### config.mk
export PLATFORM = ihp-sg13g2
export DESIGN_NAME = mem_stage_flat
export DESIGN_NICKNAME = d
export VERILOG_FILES = /design/src/rtl/mem_stage_pkg.sv /design/src/rtl/mem_stage_if.sv /design/src/rtl/mem_stage_ls_align.sv /design/src/rtl/mem_stage.sv /design/src/flat_wrapper.sv
export SDC_FILE = /design/constraint.sdc
export NUM_CORES = 1
export LEC_CHECK = 0
export BUFFER_PORTS_ARGS = -buffer_cell sg13g2_buf_4
export CORE_ASPECT_RATIO = 1.25
export CORE_UTILIZATION = 54
export CTS_BUF_LIST = sg13g2_buf_8
export CTS_CLUSTER_SIZE = 8
export DETAILED_ROUTE_END_ITERATION = 7
export PLACE_DENSITY_LB_ADDON = 0.2
export REMOVE_ABC_BUFFERS = 1
export SYNTH_ARGS = -nofsm -noshare
export SYNTH_HDL_FRONTEND = slang
export SYNTH_HIERARCHICAL = 1
export SYNTH_SLANG_ARGS = --single-unit
### constraint.sdc
create_clock -name clk -period 1.8 [get_ports clk]
set_input_delay 0.09 -clock clk [delete_from_list [all_inputs] [get_ports clk]]
set_output_delay 0.09 -clock clk [all_outputs]
set_load 0.005 [all_outputs]
### src/rtl/mem_stage_pkg.sv
// Shared constants, FSM state type and EX/MEM payload for the memory stage.
package mem_stage_pkg;

  localparam logic [1:0] SIZE_BYTE = 2'b00;
  localparam logic [1:0] SIZE_HALF = 2'b01;
  localparam logic [1:0] SIZE_WORD = 2'b10;

  localparam logic [4:0] LINK_REG = 5'd31;

  localparam int unsigned STALL_CNT_W = 16;
  localparam int unsigned WAIT_CNT_W  = 16;

  typedef enum logic {
    RUN  = 1'b0,
    WAIT = 1'b1
  } state_t;

  typedef struct packed {
    logic        valid;
    logic [31:0] answer;
    logic [31:0] store_data;
    logic [4:0]  dest;
    logic        alink;
    logic [31:0] link_pc;
    logic        regwrite;
    logic        memread;
    logic        memwrite;
    logic        memtoreg;
    logic [1:0]  size;
    logic        uns;
  } exmem_t;

endpackage

### src/rtl/mem_stage_if.sv
// Data-memory req/ack bus between the memory stage and the data memory.
interface mem_stage_if;

  logic        dm_req;
  logic        dm_we;
  logic [31:0] dm_addr;
  logic [31:0] dm_wdata;
  logic [3:0]  dm_be;
  logic [31:0] dm_rdata;
  logic        dm_ack;

  modport master (
    output dm_req, dm_we, dm_addr, dm_wdata, dm_be,
    input  dm_rdata, dm_ack
  );

  modport slave (
    input  dm_req, dm_we, dm_addr, dm_wdata, dm_be,
    output dm_rdata, dm_ack
  );

endinterface

### src/rtl/mem_stage_ls_align.sv
// Load/store lane formatting: store replication and byte enables, load
// lane extraction with sign/zero extension, and misalignment detection.
module ls_align
  import mem_stage_pkg::*;
(
  input  logic [1:0]  offset,
  input  logic [1:0]  size,
  input  logic        uns,
  input  logic [31:0] store_data,
  input  logic [31:0] rdata,
  output logic [31:0] wdata_c,
  output logic [3:0]  be_c,
  output logic [31:0] load_c,
  output logic        misaligned_c
);

  logic [7:0]  byte_lane;
  logic [15:0] half_lane;

  // Pick the addressed byte and halfword out of the read word.
  always_comb begin
    byte_lane = rdata[7:0];
    case (offset)
      2'd0:    byte_lane = rdata[7:0];
      2'd1:    byte_lane = rdata[15:8];
      2'd2:    byte_lane = rdata[23:16];
      default: byte_lane = rdata[31:24];
    endcase
    half_lane = offset[1] ? rdata[31:16] : rdata[15:0];
  end

  // Size-dependent formatting; unknown size encodings behave as word.
  always_comb begin
    wdata_c      = store_data;
    be_c         = 4'b1111;
    load_c       = rdata;
    misaligned_c = 1'b0;
    case (size)
      SIZE_BYTE: begin
        wdata_c = {4{store_data[7:0]}};
        be_c    = 4'b0001 << offset;
        load_c  = uns ? {24'd0, byte_lane} : {{24{byte_lane[7]}}, byte_lane};
      end
      SIZE_HALF: begin
        wdata_c      = {2{store_data[15:0]}};
        be_c         = offset[1] ? 4'b1100 : 4'b0011;
        load_c       = uns ? {16'd0, half_lane} : {{16{half_lane[15]}}, half_lane};
        misaligned_c = offset[0];
      end
      SIZE_WORD: begin
        misaligned_c = |offset;
      end
      default: begin
        misaligned_c = |offset;
      end
    endcase
  end

endmodule

### src/rtl/mem_stage.sv
// Memory stage: EX/MEM register, variable-latency data-memory access with
// timeout, load/store formatting, MEM/WB register and EX/MEM forwarding.
module mem_stage
  import mem_stage_pkg::*;
#(
  parameter int unsigned TIMEOUT  = 255,
  parameter int unsigned LINK_OFS = 8
) (
  input  logic                   clk,
  input  logic                   rst_n,
  input  logic                   ex_valid,
  input  logic [31:0]            ex_answer,
  input  logic [31:0]            ex_store_data,
  input  logic [4:0]             ex_dest,
  input  logic                   ex_alink,
  input  logic [31:0]            ex_link_pc,
  input  logic                   ex_regwrite,
  input  logic                   ex_memread,
  input  logic                   ex_memwrite,
  input  logic                   ex_memtoreg,
  input  logic [1:0]             ex_size,
  input  logic                   ex_unsigned,
  output logic                   stall_out,
  mem_stage_if.master            bus,
  output logic [4:0]             exmem_dest,
  output logic                   exmem_regwrite,
  output logic [31:0]            exmem_result,
  output logic                   wb_valid,
  output logic                   wb_regwrite,
  output logic [4:0]             wb_dest,
  output logic [31:0]            wb_data,
  output logic                   misalign,
  output logic                   bus_err,
  output logic [STALL_CNT_W-1:0] stall_cnt
);

  localparam logic [WAIT_CNT_W-1:0] TMO_LIM = WAIT_CNT_W'(TIMEOUT);

  // Elaboration-time parameter sanity.
  if (TIMEOUT < 1 || TIMEOUT > 65535) begin : g_bad_timeout
    $error("mem_stage: TIMEOUT must be in 1..65535");
  end
  if ((LINK_OFS % 4) != 0) begin : g_bad_link_ofs
    $error("mem_stage: LINK_OFS must be a whole number of instructions");
  end

  exmem_t                r;
  exmem_t                ex_in;
  state_t                state;
  logic [WAIT_CNT_W-1:0] wcnt;

  logic        is_mem;
  logic        mis;
  logic        go;
  logic        req;
  logic        tmo;
  logic        stall;
  logic        abort;
  logic [31:0] wdata_c;
  logic [3:0]  be_c;
  logic [31:0] load_c;
  logic [31:0] wb_next;

  ls_align u_align (
    .offset       (r.answer[1:0]),
    .size         (r.size),
    .uns          (r.uns),
    .store_data   (r.store_data),
    .rdata        (bus.dm_rdata),
    .wdata_c      (wdata_c),
    .be_c         (be_c),
    .load_c       (load_c),
    .misaligned_c (mis)
  );

  // Pack the EX-side inputs into the pipeline payload.
  always_comb begin
    ex_in            = '0;
    ex_in.valid      = ex_valid;
    ex_in.answer     = ex_answer;
    ex_in.store_data = ex_store_data;
    ex_in.dest       = ex_dest;
    ex_in.alink      = ex_alink;
    ex_in.link_pc    = ex_link_pc;
    ex_in.regwrite   = ex_regwrite;
    ex_in.memread    = ex_memread;
    ex_in.memwrite   = ex_memwrite;
    ex_in.memtoreg   = ex_memtoreg;
    ex_in.size       = ex_size;
    ex_in.uns        = ex_unsigned;
  end

  // Request, stall and abort decode; an ack in the timeout cycle wins.
  always_comb begin
    is_mem = r.valid & (r.memread | r.memwrite);
    go     = is_mem & ~mis;
    tmo    = (state == WAIT) && (wcnt >= TMO_LIM);
    req    = (state == WAIT) | go;
    stall  = 1'b0;
    abort  = 1'b0;
    case (state)
      RUN:  stall = go & ~bus.dm_ack;
      WAIT: begin
        stall = ~bus.dm_ack & ~tmo;
        abort = ~bus.dm_ack & tmo;
      end
      default: begin
        stall = 1'b0;
        abort = 1'b0;
      end
    endcase
  end

  // Write-back data selection: link address, then load data, then ALU result.
  always_comb begin
    wb_next = r.answer;
    if (r.alink) begin
      wb_next = r.link_pc;
    end else if (r.memtoreg) begin
      wb_next = load_c;
    end
  end

  // Bus drive is derived from the held EX/MEM entry so it stays stable while waiting.
  assign bus.dm_req   = req;
  assign bus.dm_we    = req & r.memwrite;
  assign bus.dm_addr  = req ? {r.answer[31:2], 2'b00} : 32'd0;
  assign bus.dm_wdata = (req & r.memwrite) ? wdata_c : 32'd0;
  assign bus.dm_be    = req ? be_c : 4'd0;
  assign stall_out    = stall;

  // Loads never forward from here; the hazard unit bubbles load-use instead.
  assign exmem_dest     = r.dest;
  assign exmem_regwrite = r.valid & r.regwrite & ~r.memread;
  assign exmem_result   = r.alink ? r.link_pc : r.answer;

  // Access FSM with wait-cycle counter.
  always_ff @(posedge clk or negedge rst_n) begin
    if (!rst_n) begin
      state <= RUN;
      wcnt  <= '0;
    end else begin
      case (state)
        RUN: begin
          if (go && !bus.dm_ack) begin
            state <= WAIT;
            wcnt  <= WAIT_CNT_W'(1);
          end
        end
        WAIT: begin
          if (bus.dm_ack || tmo) begin
            state <= RUN;
            wcnt  <= '0;
          end else begin
            wcnt <= wcnt + WAIT_CNT_W'(1);
          end
        end
        default: begin
          state <= RUN;
          wcnt  <= '0;
        end
      endcase
    end
  end

  // EX/MEM register advances whenever the stage is not stalled.
  always_ff @(posedge clk or negedge rst_n) begin
    if (!rst_n) begin
      r <= '0;
    end else if (!stall) begin
      r <= ex_in;
    end
  end

  // MEM/WB register; stall cycles insert a bubble.
  always_ff @(posedge clk or negedge rst_n) begin
    if (!rst_n) begin
      wb_valid    <= 1'b0;
      wb_regwrite <= 1'b0;
      wb_dest     <= 5'd0;
      wb_data     <= 32'd0;
    end else if (stall) begin
      wb_valid    <= 1'b0;
      wb_regwrite <= 1'b0;
      wb_dest     <= 5'd0;
      wb_data     <= 32'd0;
    end else begin
      wb_valid    <= r.valid;
      wb_regwrite <= r.valid & r.regwrite & ~(is_mem & mis) & ~abort;
      wb_dest     <= r.dest;
      wb_data     <= wb_next;
    end
  end

  // Status: misalign pulse, sticky timeout flag, saturating stall counter.
  always_ff @(posedge clk or negedge rst_n) begin
    if (!rst_n) begin
      misalign  <= 1'b0;
      bus_err   <= 1'b0;
      stall_cnt <= '0;
    end else begin
      misalign <= ~stall & is_mem & mis;
      if (abort) begin
        bus_err <= 1'b1;
      end
      if (stall && (stall_cnt != '1)) begin
        stall_cnt <= stall_cnt + STALL_CNT_W'(1);
      end
    end
  end

endmodule

### src/flat_wrapper.sv
// flat-port wrapper written by rule: the top's interface ports become plain ports
module mem_stage_flat import mem_stage_pkg::*;
#(
  parameter int unsigned TIMEOUT  = 255,
  parameter int unsigned LINK_OFS = 8
)
  (clk, rst_n, ex_valid, ex_answer, ex_store_data, ex_dest, ex_alink, ex_link_pc, ex_regwrite, ex_memread, ex_memwrite, ex_memtoreg, ex_size, ex_unsigned, stall_out, exmem_dest, exmem_regwrite, exmem_result, wb_valid, wb_regwrite, wb_dest, wb_data, misalign, bus_err, stall_cnt, bus_dm_req, bus_dm_we, bus_dm_addr, bus_dm_wdata, bus_dm_be, bus_dm_rdata, bus_dm_ack);
  mem_stage_if bus_i ();
  input  logic clk;
  input  logic rst_n;
  input  logic ex_valid;
  input  logic [31:0] ex_answer;
  input  logic [31:0] ex_store_data;
  input  logic [4:0] ex_dest;
  input  logic ex_alink;
  input  logic [31:0] ex_link_pc;
  input  logic ex_regwrite;
  input  logic ex_memread;
  input  logic ex_memwrite;
  input  logic ex_memtoreg;
  input  logic [1:0] ex_size;
  input  logic ex_unsigned;
  output logic stall_out;
  output logic [4:0] exmem_dest;
  output logic exmem_regwrite;
  output logic [31:0] exmem_result;
  output logic wb_valid;
  output logic wb_regwrite;
  output logic [4:0] wb_dest;
  output logic [31:0] wb_data;
  output logic misalign;
  output logic bus_err;
  output logic [STALL_CNT_W-1:0] stall_cnt;
  output wire logic [$bits(bus_i.dm_req)-1:0] bus_dm_req;
  output wire logic [$bits(bus_i.dm_we)-1:0] bus_dm_we;
  output wire logic [$bits(bus_i.dm_addr)-1:0] bus_dm_addr;
  output wire logic [$bits(bus_i.dm_wdata)-1:0] bus_dm_wdata;
  output wire logic [$bits(bus_i.dm_be)-1:0] bus_dm_be;
  input wire logic [$bits(bus_i.dm_rdata)-1:0] bus_dm_rdata;
  input wire logic [$bits(bus_i.dm_ack)-1:0] bus_dm_ack;
  assign bus_dm_req = bus_i.dm_req;
  assign bus_dm_we = bus_i.dm_we;
  assign bus_dm_addr = bus_i.dm_addr;
  assign bus_dm_wdata = bus_i.dm_wdata;
  assign bus_dm_be = bus_i.dm_be;
  assign bus_i.dm_rdata = bus_dm_rdata;
  assign bus_i.dm_ack = bus_dm_ack;
  mem_stage #(.TIMEOUT(TIMEOUT), .LINK_OFS(LINK_OFS)) u_core (.clk(clk), .rst_n(rst_n), .ex_valid(ex_valid), .ex_answer(ex_answer), .ex_store_data(ex_store_data), .ex_dest(ex_dest), .ex_alink(ex_alink), .ex_link_pc(ex_link_pc), .ex_regwrite(ex_regwrite), .ex_memread(ex_memread), .ex_memwrite(ex_memwrite), .ex_memtoreg(ex_memtoreg), .ex_size(ex_size), .ex_unsigned(ex_unsigned), .stall_out(stall_out), .bus(bus_i), .exmem_dest(exmem_dest), .exmem_regwrite(exmem_regwrite), .exmem_result(exmem_result), .wb_valid(wb_valid), .wb_regwrite(wb_regwrite), .wb_dest(wb_dest), .wb_data(wb_data), .misalign(misalign), .bus_err(bus_err), .stall_cnt(stall_cnt));
endmodule
* Word-level counts from Yosys, hierarchy flattened
Index checks and enable logic that the tools add are counted.
** Cells by class
- Add/sub/neg operators :: 2
- Magnitude comparators :: 1
- Equal/unequal tests :: 5
- Shift operators :: 1
- Mux-type cells :: 27
- Bitwise gates (word level) :: 23
- Reduce and logical (&&, ||, !) cells :: 8
** Operators with widths (number)
- $mux 32 :: 8
- $pmux 32 s2 :: 2
- $mux 16 :: 3
- $add 16x1->16 const B :: 2
- $pmux 16 s2 :: 1
- $pmux 8 s3 :: 1
- $ge 16x8->1 const B :: 1
- $ne 16x16->1 const B :: 1
- $and 1x1->1 :: 13
- $mux 4 :: 2
- $not 1->1 :: 8
- $pmux 4 s2 :: 1
- $pmux 1 s2 :: 3
- $mux 1 :: 5
- $mux 5 :: 1
- $eq 2x1->1 const B :: 2
- $logic_not 2->1 :: 2
- $shl 1x2->4 const A :: 1
- $logic_and 1x1->1 :: 3
- $eq 2x2->1 const B :: 1
- $ne 2x1->1 const B :: 1
- $or 1x1->1 :: 2
- $reduce_or 2->1 :: 1
- $logic_not 1->1 :: 1
- $logic_or 1x1->1 :: 1
** Word-level totals
- Register bits after elaboration :: 184
- Input port bits :: 145
- Output and inout bits :: 166
- Logic and storage cells :: 88

* Logic depth before layout (Yosys ltp)
Gate-level depths: netlist (run 1).
- Depth after elaboration :: 9
- Mapped depth :: 12
- Gate-level depth less buffers :: 8

* Hierarchy
Netlist (run 1), hierarchy kept.
** Modules (own cells, without submodules)
- mem_stage :: instances 1, cells each 717, area each 14970.5 um^2, sequential area each 8622.0 um^2
- ls_align :: instances 1, cells each 194, area each 1924.5 um^2, sequential area each 0.0 um^2

* Worst setup path before layout (run 1)
No wires, ideal clock.
- Kind :: register to register
- Start point :: register u_core/r[1] in the netlist's numbering
- End point :: register u_core/r[77] in the netlist's numbering
- Library setup time :: 0.122 ns
- Arrival time :: 1.414 ns
- Data required time :: 1.678 ns
- Setup slack :: 0.264 ns
- Stages on the path, launching flop included :: 12
- Buffers on the path :: 5
- Period minus slack after synthesis :: 1.536 ns
- Cell sequence :: dfrbpq_1 > buf_2 > buf_1 > a21oi_1 > a21oi_1 > nor2b_1 > a21oi_1 > or3_1 > buf_4 > buf_8 > buf_8 > mux2_1
** Between the ends
- Cells in the longest elaborated chain, start to end :: 6
- Elaborated cells on any way between the ends :: 7
- Those cells by class :: eq/ne: 1; mux: 2; bitwise: 3; reduce/logical: 1
** Ends and longest elaborated chain
- start: declaration :: RTL line mem_stage.sv:47 : exmem_t r;
- start signal: assignment :: RTL line mem_stage.sv:171 : r <= ex_in;
- $eq 2x1->1 or $logic_not 2->1 (tied branches) :: RTL line mem_stage_ls_align.sv:38 : case (size)
- $pmux 1 s2 (*) :: RTL line mem_stage_ls_align.sv:38
- named net u_core.mis :: RTL line mem_stage.sv:53 : logic mis;
- $not 1->1 (*) :: RTL line mem_stage.sv:96 : go = is_mem & ~mis;
- $and 1x1->1 (*) :: RTL line mem_stage.sv:96
- $and 1x1->1 (*) :: RTL line mem_stage.sv:102 : RUN: stall = go & ~bus.dm_ack;
- $pmux 1 s2 (*) :: RTL line mem_stage.sv:101 : case (state)
The timed path passes the listed nets; every way through them passes the cells marked *.
A chain may end at the register's enable or synchronous reset.

* Worst setup path in the final report (run 1)
- Start point :: register u_core/r[77] in the netlist's numbering
- End point :: output stall_out
** Between the ends
- Cells in the longest elaborated chain, start to end :: 6
** Ends and longest elaborated chain
- $reduce_or 2->1 :: RTL line mem_stage_ls_align.sv:51, mem_stage_ls_align.sv:54
- $pmux 1 s2 (*) :: RTL line mem_stage_ls_align.sv:38
- named net u_core.mis :: RTL line mem_stage.sv:53
- $not 1->1 (*) :: RTL line mem_stage.sv:96
- $and 1x1->1 (*) :: RTL line mem_stage.sv:96
- $and 1x1->1 (*) :: RTL line mem_stage.sv:102
- $pmux 1 s2 (*) :: RTL line mem_stage.sv:101
- end: declaration :: RTL line flat_wrapper.sv:23 : output logic stall_out;
Marked as above.

==> results of run 1 <==
[stage by stage]
stage          std cells  power, mW  cell area, sq um
2_1_floorplan        829       7.70             16000
3_3_place_gp        1261       9.05             21400
3_5_place_dp        1261       9.10             21400
4_1_cts             1438       12.5             24500
5_1_grt             1438       13.0             24500
6_report            1438       12.6             24500
[worst max-delay path, stage by stage (launching register included)]
cell and delay (ns):
dfrbpq_1 0.21, a21oi_1 0.09, a21oi_1 0.06, nor2b_1 0.09, a21oi_2 0.10, or3_2 0.28
inv_2 0.11, buf_1 0.17, buf_4 0.13
[routing by layer]
layer   share of wire, %  vias to the layer above  track usage [%]
Metal3                41                      259             19.5
Metal5                 0                        -                0
Metal4               3.8                        0            0.489
Metal2                55                     4127             35.7
Metal1                 -                     4268                -
[placed cells by master (no fill, tap or decap), drive strengths merged, types with 2 or more instances in the layout]
master / n
a21o: 15
a21oi: 85
a22oi: 18
and2: 78
and3: 2
and4: 6
buf: 481
dfrbpq: 176
dlygate4sd3: 112
inv: 44
mux2: 161
nand2: 72
nand2b: 37
nand3: 5
nand3b: 2
nand4: 7
nor2: 45
nor2b: 20
nor3: 5
nor4: 2
o21ai: 44
or2: 3
tielo: 2
xnor2: 9
xor2: 4
[cell families after synthesis]
family                 Yosys count  synth area share (%)
AND/OR/NAND/NOR                286                  14.7
flip-flops                     176                  51.0
AO/OA/AOI/OAI                  163                  9.30
multiplexers                   161                  17.3
buffers and inverters          111                  6.49
XOR/XNOR                        13                  1.12
other                            1                0.0430
[power groups by stage]
stage	logic (mW)	registers (mW)	clock network, mW
2_1_floorplan	1.35	6.35	0
3_3_place_gp	2.70	6.35	0
3_5_place_dp	2.74	6.36	0
4_1_cts	2.93	6.33	3.20
5_1_grt	3.21	6.39	3.42
6_report	3.00	6.34	3.23
[state kept, by name, summed over array words and instances, names as in the netlist, 5 cells and up]
register	cells
u_core/stall_cnt	16
u_core/exmem_dest	5
u_core/wb_data	32
u_core/wb_dest	5
u_core/wcnt	8
u_core/r	105
[cell type report]
type | count | share of cell area, %
Clock buffer | 49 | 4.71
Clock inverter | 16 | 0.355
Inverter | 28 | 0.636
Multi-Input combinational cell | 623 | 29.3
Sequential cell | 176 | 35.1
Tie cell | 2 | 0.0591
Timing Repair Buffer | 544 | 29.9
[timing repair]
item | in CTS | in global routing
endpoints found under the setup margin | 7 | 51
hold buffers | 112 | 0
pin swaps | 0 | 0
resized for setup | 1 | 11
endpoints found under the hold margin | 113 | 0
[worst paths after layout]
check	slack, ns	depth (start not counted)	endpoint	start
min in group asynchronous	0.37	2	u_core/exmem_dest[2]	rst_n
max	0.16	8	stall_out	u_core/r[77]
max in group asynchronous	0.77	5	u_core/r[98]	rst_n
min reg2reg	0.29	2	u_core/bus_err	u_core/bus_err
max reg2reg	0.26	6	u_core/r[101]	u_core/wcnt[0]
min	0.13	7	u_core/wb_data[3]	bus_dm_rdata[3]
==> metrics.csv, run 1 <==
metric,value,unit
initialDrtViolationCount,750,
synth.most_common_cell,dfrbpq_1,
grt_pass1_wl,68.9,mm
fillers,1045,
die-height,233,um
arrival,1.55,ns
routed_via_density,6.02,
via_count,8654,
drt_pre_antenna_iters,6,
finalMaxSlewViolations,0,
multi_input_area,7180,sq um
ys_seq_elements,176,
seq_area,8620,sq um
wirelength_metal2,25.4,mm
fin_nets,1569,
wl_metal4,1.77,mm
n_tap_cell,0,
gp_congestion,0.599,
synth_cell_type_count,38,
cts_root_buf,buf_8,
finalSetupViolCount,0,
seqPwrFrac,50.5,%
dp_hpwl,33.0,mm
dr_wl_metal3,19.2,mm
crit_type,flip-flop to output port,
clk_latency,0.31,ns
switching_share,22.1,%
netSwitchingPower,2.78,mW
yosysTopAreaCell,dfrbpq_1,
core_region_area,30400,sq um
fin_crit_sh,91.2,%
end_kind,output port,
post_drt_wl_per_cell,32.3,um
power_frac_comb,23.8,%
drc,0,
area_growth,45.3,%
grt_usage,13.5,%
diodes,0,
grt_pass1_vias,8943,
netlist_instances,911,
row_count,51,
worst_pin_slew,0.387,ns
finish.utilization,80.6,%
synth_area,16900,sq um
fin_worst_skew,0.00965,ns
pre_cts_ws,0.145,ns
vdd_drop_max,0.00738,V
fin_setup_tns,0,ns
relSlewSlack,84.6,%
yosys_most_used_dff,dfrbpq_1,
yosys_warnings,5,
postRouteWirelength,46.4,mm
final_hold_viol_count,0,
drv_fanout,1,
start_util,55.5,%
grt_max_degree,17,
layout-drive-gt1-share,27.3,%
synth_top_area_share,51.0,%
clk_pin_slew,0.03,ns
worst_slack,0.159,ns
avgSynthCellArea,18.5,sq um
numCtsBuffers,49,
hold_slack,0.131,ns
clock_power_share,25.7,%
antenna_found_initial,0,
htree_num_levels,5,
cts_setup_buffers,0,
die_area,45000,sq um
crit_required,1.71,ns
die_x,193,um
cp-start-kind,flip-flop,
grt_remaining_overflow,0,
min_period,1.64,ns
fmax,609,MHz
num_io_pins,311,
worst-path-max-fanout,7,
leakage,642,nW
violations,max-fanout violations,
internal-power,9.79,mW
max_cap_viol_count,0,
outcome,finished with violations,
io_buffers,308,
hold_path_class,input pin to flip-flop,
p_per_area,512,nW/um^2
cts_buffer_depth,3,
yosysSeqAreaShare,51.0,%
clock-sinks,176,
synth_commonest_cells,"176 x dfrbpq_1, 160 x mux2_1, 85 x a21oi_1",
synth.area.top_cells,"dfrbpq_1 51%, mux2_1 17%, a21oi_1 4.6%, and2_1 4.2%, nand2_1 3.1%",
cts_tree,built,
rsz0062_at_grt,no,
antenna_left,0,
Power figures use the tool's default switching activity.
==> run 2, diff against run 1 <==
MAX_ROUTING_LAYER = Metal4   (was not set)
SKIP_LAST_GASP = 1   (was not set)
==> run 2 against run 1 <==
  * The flow still finishes with violations (max-fanout violations)
  * Combinational power about the same
  * Worst hold slack lost 0.0043 ns
  * Non-clock buffer count did not move
  * First-iteration DRC count fell by 4.0%
  * Critical endpoint is now bus_dm_addr[4]
  * Largest power group unchanged
  * Highest routed layer unchanged
==> metrics.csv, run 2 (synthesized netlist as in run 1, its figures left out) <==
metric,value,unit,change
outcome,finished with violations,,
violations,max-fanout violations,,
area_growth,45.3,%,about the same
cts_buffer_depth,3,,unchanged
post_drt_wl_per_cell,32.2,um,about the same
final_area,24500,sq um,about the same
crit_type,flip-flop to output port,,
path_delay_family,buffers and inverters,,
worst-path-max-fanout,7,,unchanged
grt_usage,18.6,%,+5.1 points
row_count,51,,unchanged
worst_path_max_delay_cell,dfrbpq_1,,
worst-r2r-cell-count,6,,unchanged
min_period,1.65,ns,+0.00885 ns
hold_slack,0.127,ns,-0.00434 ns
switching_share,22.1,%,about the same
clock-sinks,176,,unchanged
finalSetupViolCount,0,,unchanged
numCtsBuffers,49,,unchanged
timing.rr.end,u_core/r[101],,
max_cap_viol_count,0,,unchanged
final_common_cell,buf_4,,
grt_pass1_wl,69.1,mm,+0.28%
io_buffers,308,,unchanged
finalMaxSlewViolations,0,,unchanged
num_io_pins,311,,unchanged
holdPathStages,7,,unchanged
fmax,606,MHz,-0.54%
worstHoldStart,bus_dm_rdata[3],,
postRouteWirelength,46.4,mm,about the same
via_count,8647,,-0.081%
clk_latency,0.31,ns,about the same
r2r-start,u_core/wcnt[0],,
reg_top3,"u_core/r: 105 flops, u_core/wb_data: 32 flops, u_core/stall_cnt: 16 flops",,
drv_fanout,1,,unchanged
clock_power_share,25.7,%,about the same
place_area,21400,sq um,unchanged
cts_setup_buffers,0,,unchanged
end_kind,output port,,
htree_num_levels,5,,unchanged
power_frac_comb,23.9,%,about the same
cp-start-kind,flip-flop,,
antenna_found_initial,0,,unchanged
grt_pass1_vias,9020,,+0.86%
hold_path_class,input pin to flip-flop,,
largest_reg_flops,105,,unchanged
vdd_drop_max,0.00736,V,-0.24%
grt_remaining_overflow,0,,unchanged
arrival,1.56,ns,about the same
cpPeakStageDelay,0.21,ns,-0.07 ns
worstHoldEndpoint,u_core/wb_data[3],,
fin_nets,1569,,unchanged
crit_required,1.71,ns,about the same
leakage,642,nW,about the same
fin_worst_skew,0.0198,ns,+0.0101 ns
gp_congestion,0.757,,+26%
dr_wl_metal3,19.2,mm,+0.20%
final_hold_viol_count,0,,unchanged
fin_crit_sh,91.7,%,+0.49 points
drt_pre_antenna_iters,4,,-2
cts_root_buf,buf_8,,
relSlewSlack,84.4,%,-0.15 points
regToRegSetupSlack,0.26,ns,about the same
n_tap_cell,0,,unchanged
routed_via_density,6.01,,about the same
worst_pin_slew,0.391,ns,+0.00371 ns
wl_metal4,1.78,mm,+0.62%
dp_hpwl,33.0,mm,unchanged
p_per_area,512,nW/um^2,about the same
netSwitchingPower,2.78,mW,-0.13%
fillers,1044,,-0.096%
cts_tree,built,,
rsz0062_at_grt,no,,
start_util,55.5,%,unchanged
antenna_left,0,,unchanged
clk_pin_slew,0.03,ns,about the same
wirelength_metal2,25.3,mm,-0.32%
die_area,45000,sq um,unchanged
path_cells,"a21oi_1, a21oi_1, nor2b_1, a21oi_2, inv_2, buf_2, buf_4, buf_1, and2_1, buf_4",,
total_power,12.6,mW,about the same
layout-drive-gt1-share,27.3,%,+0.070 points
seqPwrFrac,50.4,%,about the same
die-height,233,um,unchanged
grt_max_degree,17,,unchanged
initialDrtViolationCount,720,,-4.0%
internal-power,9.79,mW,about the same
diodes,0,,unchanged
path_buf_inv,5,,+2
core_region_area,30400,sq um,unchanged
mostFrequentLayoutCells,"310 x buf_4, 176 x dfrbpq_1, 160 x mux2_1",,
die_x,193,um,unchanged
regMostFlops,u_core/r,,
drc,0,,unchanged
run 2: cell types whose count changed in the layout (fill, tap and decap cells not counted):
cell / before / now
buf_2: 15 / 17
buf_1: 101 / 100
buf_4: 311 / 310
run 2: repair_timing:
action                     CTS  global route
setup endpoints to repair    7            50
hold endpoints to repair   113             0
gates resized for setup      1            11
hold buffers               112             0
pin swaps                    0             0
run 2: how the worst max path moves through the flow:
stage / startpoint / end / cells after the start
4_1_cts: u_core/r[77] / bus_dm_addr[3] / 10
5_1_grt: u_core/r[78] / bus_dm_addr[30] / 10
6_report: u_core/r[77] / bus_dm_addr[4] / 10
2_1_floorplan: u_core/r[2] / u_core/stall_cnt[14] / 8
3_3_place_gp: u_core/r[77] / u_core/r[106] / 8
3_5_place_dp: u_core/r[77] / u_core/r[76] / 8
run 2: per-layer routing:
layer	GRT usage [%]	vias up	part of all wire [%]
Metal3	19.7	255	42
Metal4	0.489	0	3.8
Metal2	35.3	4127	55
Metal1	-	4265	-
Metal5	-	-	0
run 2: stage by stage:
step	worst slack (ns)	util, %	TNS, ns	instances
6_report	0.150	80.6	0	1438
5_1_grt	0.00327	80.6	0	1438
4_1_cts	0.00627	80.5	0	1438
3_5_place_dp	0.145	70.4	0	1261
3_3_place_gp	0.170	70.4	0	1261
2_1_floorplan	-2.23	-	-257.66	829
run 2: cell type report:
cell class                      count  area [sq um]  share of cell area [%]
Sequential cell                   176          8620                    35.1
Clock inverter                     16          87.1                   0.355
Inverter                           28           156                   0.636
Multi-Input combinational cell    623          7180                    29.3
Clock buffer                       49          1160                    4.71
Tie cell                            2          14.5                  0.0591
Timing Repair Buffer              544          7330                    29.9
run 2: power groups by stage:
stage,combinational (mW),sequential [mW],clock [mW]
CTS,2.93,6.33,3.20
finish,3.00,6.34,3.23
floorplan,1.35,6.35,0
detailed placement,2.74,6.36,0
global route,3.21,6.39,3.41
global placement,2.70,6.35,0
run 2: tightest hold or removal path: stages:
cell	delay [ns]
buf_4	0.06
nand2_1	0.03
nand2_1	0.05
nand2_1	0.04
a21oi_1	0.06
a21oi_1	0.05
nor2_1	0.04
